File: config.mk
export PLATFORM = asap7
export DESIGN_NAME = addr_decoder_cfg_loader
export DESIGN_NICKNAME = d
export VERILOG_FILES = /design/src/rtl/addr_decoder_pkg.sv /design/src/rtl/addr_decoder_cfg_loader.sv
export SDC_FILE = /design/constraint.sdc
export NUM_CORES = 1
export LEC_CHECK = 0
export ABC_CLOCK_PERIOD_IN_PS = 380
export BUFFER_PORTS_ARGS = -buffer_cell BUFx2_ASAP7_75t_R
export CORE_MARGIN = 1
export CORE_UTILIZATION = 35
export CORNER = TC
export DETAILED_ROUTE_END_ITERATION = 10
export PLACE_DENSITY = 0.64
export SLEW_MARGIN = 10
export SYNTH_ARGS = -nofsm -noshare
export SYNTH_HDL_FRONTEND = slang
export SYNTH_SLANG_ARGS = --single-unit
export TNS_END_PERCENT = 20
File: constraint.sdc
# times in ps, capacitances in fF
create_clock -name cfg_clk -period 380 [get_ports cfg_clk]
set_input_delay 38 -clock cfg_clk [delete_from_list [all_inputs] [get_ports cfg_clk]]
set_output_delay 38 -clock cfg_clk [all_outputs]
set_load 1 [all_outputs]
File: src/rtl/addr_decoder_pkg.sv
// Shared address-map helpers and loader state encoding for the address decoder
// configuration path (BASE/MASK/SLOT/OP byte tables).
package addr_decoder_pkg;

  localparam int         SLOT_W     = 3;
  localparam logic [7:0] OP_DEFAULT = 8'hFF;

  typedef enum logic [2:0] {
    ST_IDLE    = 3'd0,
    ST_CHK     = 3'd1,
    ST_WIN     = 3'd2,
    ST_CLR     = 3'd3,
    ST_FIN     = 3'd4,
    ST_FIN_ERR = 3'd5
  } loader_state_e;

  function automatic int cfg_bytes(input int addr_w);
    return (addr_w + 7) / 8;
  endfunction

  function automatic int mask_off(input int addr_w, input int num_win);
    return num_win * cfg_bytes(addr_w);
  endfunction

  function automatic int slot_off(input int addr_w, input int num_win);
    return 2 * mask_off(addr_w, num_win);
  endfunction

  function automatic int op_off(input int addr_w, input int num_win);
    return slot_off(addr_w, num_win) + num_win;
  endfunction

  function automatic int cfg_total(input int addr_w, input int num_win);
    return op_off(addr_w, num_win) + num_win;
  endfunction

endpackage

File: src/rtl/addr_decoder_cfg_loader.sv
// Serializes whole-window or CLEAR commands into one config byte write per clock
// for the address decoder's BASE/MASK/SLOT/OP tables.
module addr_decoder_cfg_loader
  import addr_decoder_pkg::*;
#(
  parameter int ADDR_W  = 32,
  parameter int NUM_WIN = 16,
  parameter int WIN_W   = (NUM_WIN > 1) ? $clog2(NUM_WIN) : 1
) (
  input  logic              cfg_clk,
  input  logic              cfg_rst_n,
  // A command transfers on a rising edge where req_valid && req_ready; req_ready
  // is high only in IDLE, so req_valid held while busy waits for the next IDLE.
  input  logic              req_valid,
  output logic              req_ready,
  input  logic              req_clear,
  input  logic [WIN_W-1:0]  req_win,
  input  logic [ADDR_W-1:0] req_base,
  input  logic [ADDR_W-1:0] req_mask,
  input  logic [SLOT_W-1:0] req_slot,
  input  logic [7:0]        req_op,
  output logic              busy,
  output logic              done,
  output logic              err,
  output logic              cfg_we,
  output logic [7:0]        cfg_addr,
  output logic [7:0]        cfg_wdata,
  output logic [2:0]        dbg_state
);

  localparam int CB    = cfg_bytes(ADDR_W);
  localparam int MOFF  = mask_off(ADDR_W, NUM_WIN);
  localparam int SOFF  = slot_off(ADDR_W, NUM_WIN);
  localparam int OOFF  = op_off(ADDR_W, NUM_WIN);
  localparam int TOT   = cfg_total(ADDR_W, NUM_WIN);
  localparam int CNT_W = $clog2(TOT + 1);
  localparam int PAD_W = CB * 8;

  localparam logic [CNT_W-1:0] WIN_N     = CNT_W'(2 * CB + 2);
  localparam logic [CNT_W-1:0] TOT_N     = CNT_W'(TOT);
  localparam logic [WIN_W:0]   NUM_WIN_L = (WIN_W + 1)'(NUM_WIN);

  if (TOT > 256) begin : g_bad_cfg
    $error("addr_decoder_cfg_loader: config table exceeds the 8-bit address space");
  end

  loader_state_e     r_state;
  logic              r_clear;
  logic [WIN_W-1:0]  r_win;
  logic [ADDR_W-1:0] r_base;
  logic [ADDR_W-1:0] r_mask;
  logic [SLOT_W-1:0] r_slot;
  logic [7:0]        r_op;
  logic [CNT_W-1:0]  r_cnt;
  logic              r_we;
  logic [7:0]        r_addr;
  logic [7:0]        r_wdata;

  logic [PAD_W-1:0]  w_base_pad;
  logic [PAD_W-1:0]  w_mask_pad;
  logic [CNT_W-1:0]  w_idx;
  logic [CNT_W-1:0]  w_last_n;
  logic              w_win_bad;
  logic [7:0]        w_addr;
  logic [7:0]        w_data;

  // Zero-extension keeps the bits of the top byte above ADDR_W at 0.
  assign w_base_pad = PAD_W'(r_base);
  assign w_mask_pad = PAD_W'(r_mask);

  // CHK launches byte 0; WIN/CLR launch the byte the counter points at.
  assign w_idx     = (r_state == ST_CHK) ? '0 : r_cnt;
  assign w_last_n  = r_clear ? TOT_N : WIN_N;
  assign w_win_bad = !r_clear && ({1'b0, r_win} >= NUM_WIN_L);

  always_comb begin
    int i;
    int wb;
    w_addr = 8'h00;
    w_data = 8'h00;
    i      = int'(w_idx);
    wb     = int'(r_win) * CB;
    if (r_clear) begin
      w_addr = 8'(i);
      w_data = (i >= OOFF) ? OP_DEFAULT : 8'h00;
    end else if (i < CB) begin
      w_addr = 8'(wb + i);
      w_data = w_base_pad[i*8 +: 8];
    end else if (i < 2 * CB) begin
      w_addr = 8'(MOFF + wb + i - CB);
      w_data = w_mask_pad[(i-CB)*8 +: 8];
    end else if (i == 2 * CB) begin
      w_addr = 8'(SOFF + int'(r_win));
      w_data = {{(8-SLOT_W){1'b0}}, r_slot};
    end else begin
      w_addr = 8'(OOFF + int'(r_win));
      w_data = r_op;
    end
  end

  always_ff @(posedge cfg_clk or negedge cfg_rst_n) begin
    if (!cfg_rst_n) begin
      r_state <= ST_IDLE;
      r_clear <= 1'b0;
      r_win   <= '0;
      r_base  <= '0;
      r_mask  <= '0;
      r_slot  <= '0;
      r_op    <= 8'h00;
      r_cnt   <= '0;
      r_we    <= 1'b0;
      r_addr  <= 8'h00;
      r_wdata <= 8'h00;
    end else begin
      r_we <= 1'b0;
      case (r_state)
        ST_IDLE: begin
          if (req_valid && req_ready) begin
            r_clear <= req_clear;
            r_win   <= req_win;
            r_base  <= req_base;
            r_mask  <= req_mask;
            r_slot  <= req_slot;
            r_op    <= req_op;
            r_state <= ST_CHK;
          end
        end
        ST_CHK: begin
          if (w_win_bad) begin
            r_state <= ST_FIN_ERR;
          end else begin
            r_we    <= 1'b1;
            r_addr  <= w_addr;
            r_wdata <= w_data;
            r_cnt   <= CNT_W'(1);
            r_state <= r_clear ? ST_CLR : ST_WIN;
          end
        end
        ST_WIN, ST_CLR: begin
          if (r_cnt == w_last_n) begin
            r_cnt   <= '0;
            r_state <= ST_FIN;
          end else begin
            r_we    <= 1'b1;
            r_addr  <= w_addr;
            r_wdata <= w_data;
            r_cnt   <= r_cnt + CNT_W'(1);
          end
        end
        ST_FIN, ST_FIN_ERR: r_state <= ST_IDLE;
        default:            r_state <= ST_IDLE;
      endcase
    end
  end

  // Gating with the reset pin holds req_ready low for as long as reset is asserted.
  assign req_ready = (r_state == ST_IDLE) && cfg_rst_n;
  assign busy      = (r_state != ST_IDLE);
  assign done      = (r_state == ST_FIN);
  assign err       = (r_state == ST_FIN_ERR);
  assign cfg_we    = r_we;
  assign cfg_addr  = r_addr;
  assign cfg_wdata = r_wdata;
  assign dbg_state = r_state;

endmodule

File: asap7_excerpts/config.mk
# Some lines of asap7/config.mk
# A value set with ?= is a default, which the design's own settings replace.
export DONT_USE_CELLS          = *x1p*_ASAP7* *xp*_ASAP7*
export DONT_USE_CELLS          += SDF* ICG*
export IO_PLACER_H             ?= M4
export IO_PLACER_V             ?= M5
export PLACE_DENSITY ?= 0.60
export MIN_ROUTING_LAYER       ?= M2
export MIN_CLK_ROUTING_LAYER   ?= M4
export MAX_ROUTING_LAYER       ?= M7
File: asap7_excerpts/tech.lef
# Some lines of asap7/lef/asap7_tech_1x_201209.lef
LAYER M2
  TYPE ROUTING ;
  DIRECTION HORIZONTAL ;
  WIDTH 0.018 ;
  PITCH 0.045 0.036 ;
END M2
LAYER M3
  TYPE ROUTING ;
  DIRECTION VERTICAL ;
  PITCH 0.036 ;
  WIDTH 0.018 ;
END M3
LAYER M4
  TYPE ROUTING ;
  DIRECTION HORIZONTAL ;
  PITCH 0.048 ;
  WIDTH 0.024 ;
END M4
LAYER M5
  TYPE ROUTING ;
  DIRECTION VERTICAL ;
  PITCH 0.048 ;
  WIDTH 0.024 ;
END M5
LAYER M6
  TYPE ROUTING ;
  DIRECTION HORIZONTAL ;
  PITCH 0.064 ;
  WIDTH 0.032 ;
END M6
LAYER M7
  TYPE ROUTING ;
  DIRECTION VERTICAL ;
  PITCH 0.064 ;
  WIDTH 0.032 ;
  TYPE ROUTING ;
  DIRECTION VERTICAL ;
END M7
# Some lines of asap7/lef/asap7sc7p5t_28_R_1x_220121a.lef
SITE asap7sc7p5t
  CLASS CORE ;
  SIZE 0.054 BY 0.270 ;
END asap7sc7p5t
File: asap7_excerpts/setRC.tcl
# Some lines of asap7/setRC.tcl
# kohm/um and fF/um, for estimates until the routed wires are extracted.
set_layer_rc -layer M2 -resistance 4.62311E-02 -capacitance 1.84542E-01
set_layer_rc -layer M3 -resistance 3.63251E-02 -capacitance 1.53955E-01
set_layer_rc -layer M4 -resistance 2.03083E-02 -capacitance 1.89434E-01
set_layer_rc -layer M5 -resistance 1.93005E-02 -capacitance 1.71593E-01
set_layer_rc -layer M6 -resistance 1.18619E-02 -capacitance 1.76146E-01
set_layer_rc -layer M7 -resistance 1.25311E-02 -capacitance 1.47030E-01
set_wire_rc -signal -resistance 3.23151E-02 -capacitance 1.73323E-01
set_wire_rc -clock -resistance 5.13971E-02 -capacitance 1.44549E-01
File: asap7_excerpts/cells.lib
/* An excerpt, not the whole library; the values are those that the flow read. It holds, for a
   selection of cell families, the type with the most instances after synthesis of the first run. It
   also covers part of the worst setup path after layout of the first run. Delay tables are given
   for some arcs of that path. Where several tables fit an arc's edges, the slowest sets its delay;
   tables that set no delay on this path are left out. All files have the units and conditions of
   the first. Everything else is left out. */
/* asap7/lib/NLDM/asap7sc7p5t_AO_RVT_TT_nldm_211120.lib.gz */
library (asap7sc7p5t_AO_RVT_TT_nldm_211120) {
  delay_model : table_lookup;
  capacitive_load_unit (1,ff);
  leakage_power_unit : "1pW";
  time_unit : "1ps";
  voltage_unit : "1V";
  nom_temperature : 25;
  nom_voltage : 0.7;
  operating_conditions (PVT_0P7V_25C) {
    process : 1;
    temperature : 25;
    voltage : 0.7;
  }
  lu_table_template (delay_template_7x7_x1) {
    variable_1 : input_net_transition;
    variable_2 : total_output_net_capacitance;
  }
  cell (AO21x1_ASAP7_75t_R) {
    area : 0.08748;
    leakage_power () {
      value : 121.333;
    }
    pin (Y) {
      direction : output;
      function : "(A1 * A2) + (B)";
      timing () {
        related_pin : "B";
        timing_sense : positive_unate;
        timing_type : combinational;
        when : "(!A1 * A2)";
        cell_fall (delay_template_7x7_x1) {
          index_1 ("5, 10, 20, 40, 80, 160, 320");
          index_2 ("0.72, 1.44, 2.88, 5.76, 11.52, 23.04, 46.08");
          values ( \
            "20.81, 23.8612, 29.1279, 38.7999, 57.5879, 94.9455, 169.559", \
            "22.0584, 25.1099, 30.3734, 40.0511, 58.8442, 96.2096, 170.819", \
            "24.6174, 27.6486, 32.9208, 42.6057, 61.4042, 98.7667, 173.379", \
            "28.9417, 32.0751, 37.433, 47.1668, 65.987, 103.329, 177.942", \
            "35.149, 38.4277, 43.9538, 53.8348, 72.8262, 110.203, 184.794", \
            "44.1108, 47.6239, 53.3742, 63.4855, 82.4563, 120.003, 194.66", \
            "57.3373, 61.3034, 67.5283, 77.9373, 96.9572, 134.506, 209.271" \
          );
        }
      }
    }
    pin (A1) {
      direction : input;
      capacitance : 0.556025;
    }
    pin (A2) {
      direction : input;
      capacitance : 0.57002;
    }
    pin (B) {
      direction : input;
      capacitance : 0.570737;
    }
  }
}
/* asap7/lib/NLDM/asap7sc7p5t_INVBUF_RVT_TT_nldm_220122.lib.gz */
library (asap7sc7p5t_INVBUF_RVT_TT_nldm_211120) {
  lu_table_template (delay_template_7x7_x1) {
    variable_1 : input_net_transition;
    variable_2 : total_output_net_capacitance;
  }
  cell (BUFx10_ASAP7_75t_R) {
    area : 0.20412;
    pin (Y) {
      direction : output;
      function : "A";
      timing () {
        related_pin : "A";
        timing_sense : positive_unate;
        timing_type : combinational;
        cell_rise (delay_template_7x7_x1) {
          index_1 ("5, 10, 20, 40, 80, 160, 320");
          index_2 ("5.76, 11.52, 23.04, 46.08, 92.16, 184.32, 368.64");
          values ( \
            "19.7543, 22.9101, 28.3216, 38.2094, 57.3799, 95.3904, 171.286", \
            "21.4268, 24.5801, 29.9864, 39.885, 59.0502, 97.078, 172.979", \
            "24.9886, 28.1147, 33.5254, 43.3769, 62.5371, 100.559, 176.467", \
            "31.2305, 34.4001, 39.7424, 49.6565, 68.8049, 106.845, 182.744", \
            "39.9578, 43.2775, 48.8141, 58.7507, 77.9199, 115.952, 191.761", \
            "51.815, 55.4452, 61.2113, 71.3263, 90.4453, 128.637, 204.205", \
            "66.8494, 71.0219, 77.3301, 87.8187, 106.78, 144.551, 220.366" \
          );
        }
      }
    }
    pin (A) {
      direction : input;
      capacitance : 1.20694;
    }
  }
  cell (INVx1_ASAP7_75t_R) {
    area : 0.04374;
    leakage_power () {
      value : 51.1588;
    }
    pin (Y) {
      direction : output;
      function : "!A";
    }
    pin (A) {
      direction : input;
      capacitance : 0.619928;
    }
  }
}
/* asap7/lib/NLDM/asap7sc7p5t_SEQ_RVT_TT_nldm_220123.lib */
library (asap7sc7p5t_SEQ_RVT_TT_nldm_220123) {
  cell (DFFASRHQNx1_ASAP7_75t_R) {
    area : 0.37908;
    leakage_power () {
      value : 288.555;
    }
    pin (QN) {
      direction : output;
      function : "IQN";
    }
    pin (CLK) {
      direction : input;
      capacitance : 0.462899;
    }
    pin (D) {
      direction : input;
      capacitance : 0.561679;
    }
    pin (RESETN) {
      direction : input;
      capacitance : 0.73979;
    }
    pin (SETN) {
      direction : input;
      capacitance : 1.07945;
    }
    ff (IQN,IQNN) {
      clear : "!SETN";
      clocked_on : "CLK";
      next_state : "!D";
      preset : "!RESETN";
    }
  }
}
/* asap7/lib/NLDM/asap7sc7p5t_SIMPLE_RVT_TT_nldm_211120.lib.gz */
library (asap7sc7p5t_SIMPLE_RVT_TT_nldm_211120) {
  cell (NOR2x1_ASAP7_75t_R) {
    area : 0.08748;
    leakage_power () {
      value : 82.0628;
    }
    pin (Y) {
      direction : output;
      function : "(!A * !B)";
    }
    pin (A) {
      direction : input;
      capacitance : 1.00136;
    }
    pin (B) {
      direction : input;
      capacitance : 1.01718;
    }
  }
}
; The excerpt's cells in the synthesized netlist of the first run
[synth_cells_by_type]
columns = lib_cell, n, total_area_um2
row1 = AO21x1, 117, 10.235
row2 = DFFASRHQNx1, 108, 40.941
row3 = NOR2x1, 61, 5.336
row4 = INVx1, 49, 2.143
row5 = types not in the excerpt (36), 290, 30.633
row6 = all cells, 625, 89.288

; Slew, load and delay along the final worst setup path of the first run
; Extracted parasitics: loads include the wires, and delays are computed at the effective capacitance, not at the whole load.
[layout_path_start]
path_kind = register to register
launch_clock_arrival_ps = 68.5
[layout_path_arcs]
columns = lib_cell, pins, edges, wire_delay_in_ps, input_transition_ps, fanout, load_fF, arc_delay_ps, out_arrival_ps
row1 = DFFASRHQNx1, CLK to QN, rise to rise, 0.0, 32.1, 2, 1.91, 67.7, 136.2
row2 = BUFx3, A to Y, rise to rise, 0.1, 30.9, 13, 12.19, 38.0, 174.3
row3 = AND3x1, A to Y, rise to rise, 0.9, 41.8, 3, 2.56, 40.0, 215.2
row4 = AND2x4, B to Y, rise to rise, 0.2, 29.4, 2, 2.24, 24.8, 240.2
row5 = AND2x4, B to Y, rise to rise, 0.5, 10.8, 3, 3.13, 20.6, 261.2
row6 = BUFx10, A to Y, rise to rise, 0.5, 14.3, 95, 86.82, 27.8, 289.6
row7 = NOR2x1, B to Y, rise to fall, 96.4, 303.6, 1, 0.76, 35.9, 421.9
row8 = AO21x1, B to Y, fall to fall, 0.1, 44.6, 1, 0.70, 29.5, 451.5
[layout_path_end]
arrival_ps = 451.6
t_required_ps = 442.5
path_slack_ps = -9.1

==> results of run 1 <==
## cell families after synthesis
kind of cell	share of synthesized area, %
AO/OA/AOI/OAI	25.72
XOR/XNOR	0.8981
flip-flops	45.85
AND/OR/NAND/NOR	18.68
buffers and inverters	8.426
adder cells (fa/ha/maj)	0.3756
other	0.04899
## routing by layer
layer / vias to the layer above / GRT usage, %
M1: 2701 / -
M2: 3972 / 18.50
M3: 430 / 16.79
M4: 70 / 2.462
M5: 0 / 1.793
M6: 0 / 0
M7: - / 0
## timing repair
item	4_1_cts	5_1_grt
hold endpoints to repair	78	25
endpoints found under the setup margin	0	0
hold buffers	101	25
## critical path: cells and delay by family (launching register included)
family / cells / cell delay, ps
buf+inv: 2 / 66
simple gates: 4 / 121
compound gates: 1 / 30
flops: 1 / 68
## final cells by class
| class | instances | area share [%] |
|---|---|---|
| tap | 116 | 2.948 |
| tie | 108 | 4.116 |
| inverter | 61 | 2.655 |
| clock inverter | 2 | 0.3811 |
| multi-input combinational | 407 | 35.59 |
| sequential | 108 | 35.68 |
| timing repair buffer | 259 | 17.06 |
| clock buffer | 14 | 1.575 |
## where the power goes
part,total [mW],internal (mW),switching (mW)
sequential,0.669,0.553,0.116
clock,0.209,0.0934,0.115
combinational,1.09,0.556,0.530
## cell usage after synthesis (all sizes together)
library cell    n
OA211          16
XNOR2           3
TIEHI           1
INV            61
AO21          117
AO22            1
XOR2            2
AND4            6
AND3           32
OA21           31
DFFASRHQN     108
NAND2          23
OAI22          13
AO33            1
FA              1
NOR2           62
OA31            5
AO211           1
OA33            8
OR3            26
MAJ             1
OAI21           7
OR2             9
AOI21           5
AND2           18
AO31            3
OR4             8
AO32            8
BUF            48
## metrics by stage
stage	cell area (sq um)	util (%)	setup TNS (ps)	power [mW]
after floorplan	94.10	-	-25.33	1.581
after global placement	103.3	41.42	0	1.735
after detailed placement	103.3	41.42	0	1.740
after CTS	112.9	45.27	0	1.960
after global routing	114.8	46.00	0	2.036
final	114.8	46.00	-60.98	1.964
## worst min-delay path by stage
| stage | start | endpoint | slack, ps | cells after the start |
|---|---|---|---|---|
| after CTS | req_base[27] | r_base[27] | 0.07 | 3 |
| after global placement | cfg_addr[4] | cfg_addr[4] | 57 | 1 |
| after floorplan | cfg_rst_n | cfg_addr[0] | 17 | 0 |
| after global routing | req_base[0] | r_base[0] | 0.2 | 3 |
| after detailed placement | cfg_addr[4] | cfg_addr[4] | 58 | 1 |
| final | cfg_rst_n | r_cnt[4] | 0.4 | 2 |
## registers in the layout, indices dropped and copies added, names as in the netlist
signal / cells
r_base: 32
r_mask: 32
cfg_addr: 8
cfg_wdata: 8
r_cnt: 8
r_op: 8
r_win: 4
dbg_state: 3
r_slot: 3
cfg_we: 1
r_clear: 1
==> impl_metrics.yaml, run 1 <==
floorplan:
  core_sq_um: 249.5
  die_h_um: 17.97
  io-pin-count: 107
  dieArea_sq_um: 323.0
  die_x_um: 17.97
  num_rows: 58
  initial_core_util_pct: 35.79
logic_synthesis:
  netlist_instances: 625
  synth_cell_types: 40
  syn_area_sq_um: 89.29
  synth_top_area_share_pct: 45.85
  yosysWarnings: 1
  syn_area_per_cell_sq_um: 0.1429
  synth.top_cells.by_area: "DFFASRHQNx1 (46%), AO21x1 (11%), NOR2x1 (6.0%)"
  yosysSeqAreaShare_pct: 45.85
  synth.largest_area_cell: "DFFASRHQNx1"
  ys_seq_elements: 108
global_routing:
  grt_overflow: 0
  grt_max_degree: 109
  grt_first_pass_wirelength_um: 3339
  grt_pass1_vias: 6492
  gr-usage-all-layers_pct: 8.106
worst_setup_path:
  rrSetupSlack_ps: -9
  endpoint: "r_win[1]"
  crit_chain: "BUFx3 -> AND3x1 -> AND2x4 -> AND2x4 -> BUFx10 -> NOR2x1 -> AO21x1"
  cp-end-kind: "flop"
  r2r-end: "r_win[1]"
  worst-setup-path-type: "flop to flop"
  required_ps: 443
  worst-endpoint-arrival_ps: 452
  crit_start: "dbg_state[2]"
  timing.rr.start: "dbg_state[2]"
  cp_slowest_cell: "DFFASRHQNx1"
  cpMostUsedCell: "AND2x4"
  cpPeakStageDelay_ps: 68
  r2r_cells: 7
  crit_fanout: 95
  start_kind: "flop"
sta:
  max_freq_mhz: 2570
  rsz0062_at_grt: "false"
  hold_ws_ps: 0.4378
  finalCriticalPeriod_ps: 389.1
  finalHoldViolCount: 0
  final_max_slew_viol_count: 0
  setup_violations: 12
  fin_crit_sh_pct: 102.4
  worst_pin_slew_ps: 303.8
  slew_headroom_pct: 5.048
  layout_setup_ws_ps: -9.058
  fin_skew_ps: 5.606
layout:
  final_common_cell: "BUFx2"
  finalNonFillerCells: 1075
  fin_nets: 1038
  drive_gt1_share_pct: 40.77
  seqCellArea_sq_um: 40.94
  antenna_cells: 0
  final_cell_mix: "BUFx2 (232), AO21x1 (117), DFFASRHQNx1 (108), TIEHIx1 (108), NOR2x1 (61)"
  fill_cells: 1253
  multi_input_area_sq_um: 40.84
  syn2layout_area_growth_pct: 28.53
clocking:
  clkSlewWorstSetupHoldPaths_ps: 32
  cts_root_buffer: "BUFx4"
  cts.repair.resized: 0
  postCtsSetupBuffers: 0
  clock_latency_ps: 70
  cts_tree: "done"
  htree_num_levels: 3
  numCtsBuffers: 9
  cts_sinks: 108
  clock_path_buffers: 2
min_path:
  hp-class: "input port to async pin"
outcome:
  status: "finished with violations"
  violations: "negative setup slack"
route:
  wl_m2_um: 809
  detail-route-antenna-nets: 0
  drt_iter0_drc: 160
  drt-vias-per-instance: 6.673
  wl_m3_um: 1110
  top_layer: "M5"
  routed_wl_um: 2171
  wl_per_cell_um: 2.020
  dr_wl_m4_um: 185
  drc: 0
  drt_first_pass_iters: 4
  vias: 7173
placement:
  pre_cts_slack_ps: 20.69
  io_buffers: 106
  gp_congestion: 0.5645
  dpl.hpwl_um: 1520
  dp_cells: 933
power:
  peakVddDrop_mv: 6.304
  p_per_area_mw_per_mm2: 17110
  leakage_nw: 78.82
job:
  cap_viol_max_count: 0
Note: power is estimated with default switching activity, not from simulation.
==> run 2, diff against run 1 <==
--- a/config.mk
+++ b/config.mk
@@ -7,11 +7,13 @@
 export LEC_CHECK = 0
 export ABC_CLOCK_PERIOD_IN_PS = 380
 export BUFFER_PORTS_ARGS = -buffer_cell BUFx2_ASAP7_75t_R
+export CELL_PAD_IN_SITES_DETAIL_PLACEMENT = 1
+export CELL_PAD_IN_SITES_GLOBAL_PLACEMENT = 2
 export CORE_MARGIN = 1
 export CORE_UTILIZATION = 35
 export CORNER = TC
 export DETAILED_ROUTE_END_ITERATION = 10
-export PLACE_DENSITY = 0.64
+export PLACE_DENSITY = 0.85
 export SLEW_MARGIN = 10
 export SYNTH_ARGS = -nofsm -noshare
 export SYNTH_HDL_FRONTEND = slang
==> run 2 against run 1 <==
Net effect: cell count up 0.28%; worst setup slack better by 25 ps; global-route usage up 0.61 points; clock power down 7%; routed wire length up 7.9%; largest cell class unchanged; critical endpoint is now req_ready; critical path depth down 2; the flow now finishes without violations; combinational power about the same; fmax up 6.8%; hold slack better by 2.4 ps; count of clock-buffer cells in the layout down 3.
==> impl_metrics.yaml, run 2 (same netlist as run 1, synthesis figures left out) <==
layout:
  seqCellArea_sq_um: 40.94
  syn2layout_area_growth_pct: 28.87
  post-route-util_pct: 46.13
  antenna_cells: 0
  final_cell_mix: "BUFx2 (233), AO21x1 (117), DFFASRHQNx1 (108), TIEHIx1 (108), NOR2x1 (61)"
  drive_gt1_share_pct: 40.96
  reg_top3: "r_base x32, r_mask x32"
  fin_nets: 1041
  final_common_cell: "BUFx2"
  multi_input_area_sq_um: 40.84
  fill_cells: 1707
clocking:
  cts_tree: "done"
  postCtsSetupBuffers: 0
  clock_latency_ps: 70
  htree_num_levels: 3
  numCtsBuffers: 9
  cts_root_buffer: "BUFx4"
  clock_path_buffers: 2
  cts_sinks: 108
  cts.repair.resized: 0
  hold_buffers: 117
  clkSlewWorstSetupHoldPaths_ps: 33
placement:
  gp_congestion: 0.5553
  dpl.hpwl_um: 1626
  io_buffers: 106
sta:
  final_max_slew_viol_count: 0
  fin_crit_sh_pct: 95.83
  finalHoldViolCount: 0
  max_freq_mhz: 2746
  rsz0062_at_grt: "false"
  fin_skew_ps: 5.781
  slew_headroom_pct: 31.99
  finalCriticalPeriod_ps: 364.2
  worst_pin_slew_ps: 217.6
  setup_violations: 0
worst_setup_path:
  cp-end-kind: "output pin"
  r2r_cells: 11
  r2r-end: "cfg_addr[4]"
  crit_fanout: 25
  timing.rr.start: "dbg_state[1]"
  required_ps: 342
  start_kind: "flop"
  worst-setup-path-type: "flop to output pin"
  worst-endpoint-arrival_ps: 326
  rrSetupSlack_ps: 21
floorplan:
  die_x_um: 17.97
  num_rows: 58
  io-pin-count: 107
  core_sq_um: 249.5
  dieArea_sq_um: 323.0
  initial_core_util_pct: 35.79
  die_h_um: 17.97
outcome:
  status: "completed"
route:
  drc: 0
  drt-vias-per-instance: 6.739
  drt_iter0_drc: 195
  routed_wl_um: 2342
  detail-route-antenna-nets: 0
  drt_first_pass_iters: 5
  wl_per_cell_um: 2.173
  vias: 7265
power:
  p_clk_share_pct: 10.0
  finalPower_mw: 1.958
  combPwrFrac_pct: 55.7
  power.internal_mw: 1.179
  p_per_area_mw_per_mm2: 17010
  sw_frac_of_total_pct: 39.75
  leakage_nw: 79.08
  p_seq_share_pct: 34.3
  peakVddDrop_mv: 5.279
  power.switching_uw: 778.2
global_routing:
  grt_first_pass_wirelength_um: 3584
  grt_pass1_vias: 6790
  gr-usage-all-layers_pct: 8.721
  grt_max_degree: 109
  grt_overflow: 0
min_path:
  worstHoldStart: "req_base[29]"
  hp-class: "input port to flop"
  min_to: "r_base[29]"
  whs_path_depth: 3
job:
  cap_viol_max_count: 0
[run 2: layout make-up]
cell class              count  area share (%)
clock inverters             5          0.6336
inverters                  61           2.648
tie cells                 108           4.105
multi-input cells         407           35.49
flip-flops and latches    108           35.58
repair buffers            262           17.47
clock buffers              11           1.128
well taps                 116           2.940
[run 2: how the worst max path moves through the flow]
| stage | from | endpoint | slack (ps) | cells past startpoint |
|---|---|---|---|---|
| after floorplan | dbg_state[2] | cfg_addr[4] | -13 | 13 |
| after global placement | dbg_state[1] | cfg_addr[4] | 28 | 11 |
| after detailed placement | dbg_state[1] | cfg_addr[4] | 22 | 11 |
| after CTS | dbg_state[2] | req_ready | 18 | 5 |
| after global routing | dbg_state[2] | req_ready | 7 | 5 |
| final | dbg_state[2] | req_ready | 16 | 5 |
[run 2: power groups by stage]
stage                     registers, mW  logic (mW)  clock network (mW)
after CTS                         0.673        1.09               0.197
after floorplan                   0.656       0.925                   0
after global placement            0.683        1.05                   0
after detailed placement          0.684        1.06                   0
final                             0.671        1.09               0.195
after global routing              0.681        1.14               0.205
[run 2: per-layer routing]
layer	share of wire (%)	up-vias	track usage, %	wire length, um
M5	3.1	0	2.094	72
M1	-	2707	-	-
M6	0	0	0	0
M2	38	4126	19.84	893
M4	6.7	73	1.650	156
M3	52	359	18.77	1219
M7	0	-	0	0
[run 2: through the flow]
step / instances / setup TNS, ps / hold WS (ps) / worst slack [ps] / instance area, sq um
floorplan: 732 / -25.33 / 16.84 / -13.34 / 94.10
global placement: 933 / 0 / 57.12 / 28.42 / 103.3
detailed placement: 933 / 0 / 57.68 / 21.98 / 103.3
CTS: 1066 / 0 / 0.03864 / 18.48 / 113.8
global route: 1078 / 0 / 0.1725 / 6.761 / 115.1
finish: 1078 / 0 / 2.841 / 15.83 / 115.1
[run 2: critical path, stage by stage, from the launching register on]
cell and delay (ps):
DFFASRHQNx1 69, BUFx3 39, AND3x1 40, AND2x4 26
BUFx3 39, BUFx2 33
==> run 3, diff against run 2 <==
--- a/config.mk
+++ b/config.mk
@@ -7,12 +7,14 @@
 export LEC_CHECK = 0
 export ABC_CLOCK_PERIOD_IN_PS = 380
 export BUFFER_PORTS_ARGS = -buffer_cell BUFx2_ASAP7_75t_R
+export CAP_MARGIN = 25
 export CELL_PAD_IN_SITES_DETAIL_PLACEMENT = 1
 export CELL_PAD_IN_SITES_GLOBAL_PLACEMENT = 2
 export CORE_MARGIN = 1
 export CORE_UTILIZATION = 35
 export CORNER = TC
 export DETAILED_ROUTE_END_ITERATION = 10
+export HOLD_SLACK_MARGIN = 10.0
 export PLACE_DENSITY = 0.85
 export SLEW_MARGIN = 10
 export SYNTH_ARGS = -nofsm -noshare
==> run 3 against run 2 <==
Net effect: worst setup slack improved by 0.51 ps; routed wire length rose by 2.9%; utilization rose by 0.29 points; first-iteration DRC count fell by 31%; critical endpoint unchanged; largest cell class unchanged.
==> impl_metrics.yaml, run 3 (same netlist as run 1, synthesis figures left out) <==
power:
  peakVddDrop_mv: 5.271
  leakage_nw: 79.45
  p_per_area_mw_per_mm2: 16930
worst_setup_path:
  start_kind: "flop"
  timing.rr.start: "dbg_state[1]"
  r2r_cells: 11
  rrSetupSlack_ps: 21
  required_ps: 342
  crit_fanout: 25
  worst-endpoint-arrival_ps: 326
  worst-setup-path-type: "flop to output pin"
  r2r-end: "cfg_addr[4]"
  cp-end-kind: "output pin"
outcome:
  status: "completed"
layout:
  fill_cells: 1712
  syn2layout_area_growth_pct: 29.69
  final_common_cell: "BUFx2"
  final_cell_mix: "BUFx2 (249), AO21x1 (117), DFFASRHQNx1 (108), TIEHIx1 (108), NOR2x1 (61)"
  post-route-util_pct: 46.42
  drive_gt1_share_pct: 41.86
  fin_nets: 1056
  reg_top3: "r_base x32, r_mask x32"
  antenna_cells: 0
sta:
  slew_headroom_pct: 1.059
  setup_violations: 0
  finalHoldViolCount: 0
  fin_crit_sh_pct: 95.70
  worst_pin_slew_ps: 316.6
  fin_skew_ps: 6.537
  finalCriticalPeriod_ps: 363.7
  rsz0062_at_grt: "false"
  tns_ps: 0
  max_freq_mhz: 2750
  final_max_slew_viol_count: 0
global_routing:
  grt_pass1_vias: 6936
  grt_first_pass_wirelength_um: 3678
  grt_max_degree: 109
  gr-usage-all-layers_pct: 8.970
  grt_overflow: 0
clocking:
  clock_latency_ps: 71
  clkSlewWorstSetupHoldPaths_ps: 33
  htree_num_levels: 3
  clock_path_buffers: 2
  cts.repair.resized: 0
  cts_root_buffer: "BUFx4"
  cts_tree: "done"
  cts_sinks: 108
  numCtsBuffers: 9
min_path:
  worstHoldStart: "req_mask[5]"
  hp-class: "input port to flop"
  whs_path_depth: 4
  min_to: "r_mask[5]"
placement:
  dpl.hpwl_um: 1626
  io_buffers: 106
  gp_congestion: 0.5553
floorplan:
  dieArea_sq_um: 323.0
  io-pin-count: 107
  die_h_um: 17.97
  die_x_um: 17.97
  num_rows: 58
  initial_core_util_pct: 35.79
  core_sq_um: 249.5
route:
  drc: 0
  detail-route-antenna-nets: 0
  drt_first_pass_iters: 4
  wl_per_cell_um: 2.204
  vias: 7325
  drt_iter0_drc: 134
  routed_wl_um: 2409
  drt-vias-per-instance: 6.702
job:
  cap_viol_max_count: 0
## run 3: through the flow
step	area, sq um	std cells	setup WS, ps	power (mW)	hold slack [ps]
floorplan	94.10	732	-13.34	1.581	16.84
global placement	103.3	933	28.42	1.737	57.12
detailed placement	103.3	933	21.98	1.748	57.68
CTS	115.3	1086	18.48	1.961	10.02
global route	115.8	1093	6.507	2.030	10.05
finish	115.8	1093	16.34	1.960	12.71
## run 3: final cells by class
class / count / area [sq um] / share of cell area (%)
clock buffers: 11 / 1.298 / 1.121
clock inverters: 5 / 0.7290 / 0.6296
inverters: 61 / 3.047 / 2.632
multi-input cells: 407 / 40.84 / 35.27
flip-flops and latches: 108 / 40.94 / 35.36
well taps: 116 / 3.383 / 2.921
tie cells: 108 / 4.724 / 4.080
repair buffers: 277 / 20.83 / 17.99
## run 3: timing repair
| item | in CTS | in global routing |
|---|---|---|
| hold buffers | 137 | 7 |
| setup buffers | 0 | 0 |
| setup endpoints to repair | 0 | 0 |
| endpoints found under the hold margin | 88 | 7 |
## run 3: how the worst max path moves through the flow
stage	cells after the start	startpoint	end
2_1_floorplan	13	dbg_state[2]	cfg_addr[4]
3_3_place_gp	11	dbg_state[1]	cfg_addr[4]
3_5_place_dp	11	dbg_state[1]	cfg_addr[4]
4_1_cts	5	dbg_state[2]	req_ready
5_1_grt	5	dbg_state[2]	req_ready
6_report	5	dbg_state[2]	req_ready
## run 3: critical path, cell delays in order (launching register included)
cell and delay [ps]:
DFFASRHQNx1 69, BUFx3 39, AND3x1 41, AND2x4 26, BUFx3 40, BUFx2 33
## run 3: power breakdown
group | switching [mW] | internal [mW] | leakage, nW | total, mW
registers | 0.119 | 0.553 | 18.4 | 0.672
logic | 0.537 | 0.556 | 58.8 | 1.09
clock network | 0.124 | 0.0712 | 2.26 | 0.195
## run 3: metal layers
| layer | vias up | wire [um] | GRT usage [%] |
|---|---|---|---|
| M7 | - | 0 | 0 |
| M6 | 0 | 0 | 0 |
| M5 | 0 | 72 | 2.194 |
| M4 | 71 | 157 | 1.686 |
| M3 | 370 | 1269 | 19.59 |
| M2 | 4147 | 909 | 20.02 |
| M1 | 2737 | - | - |
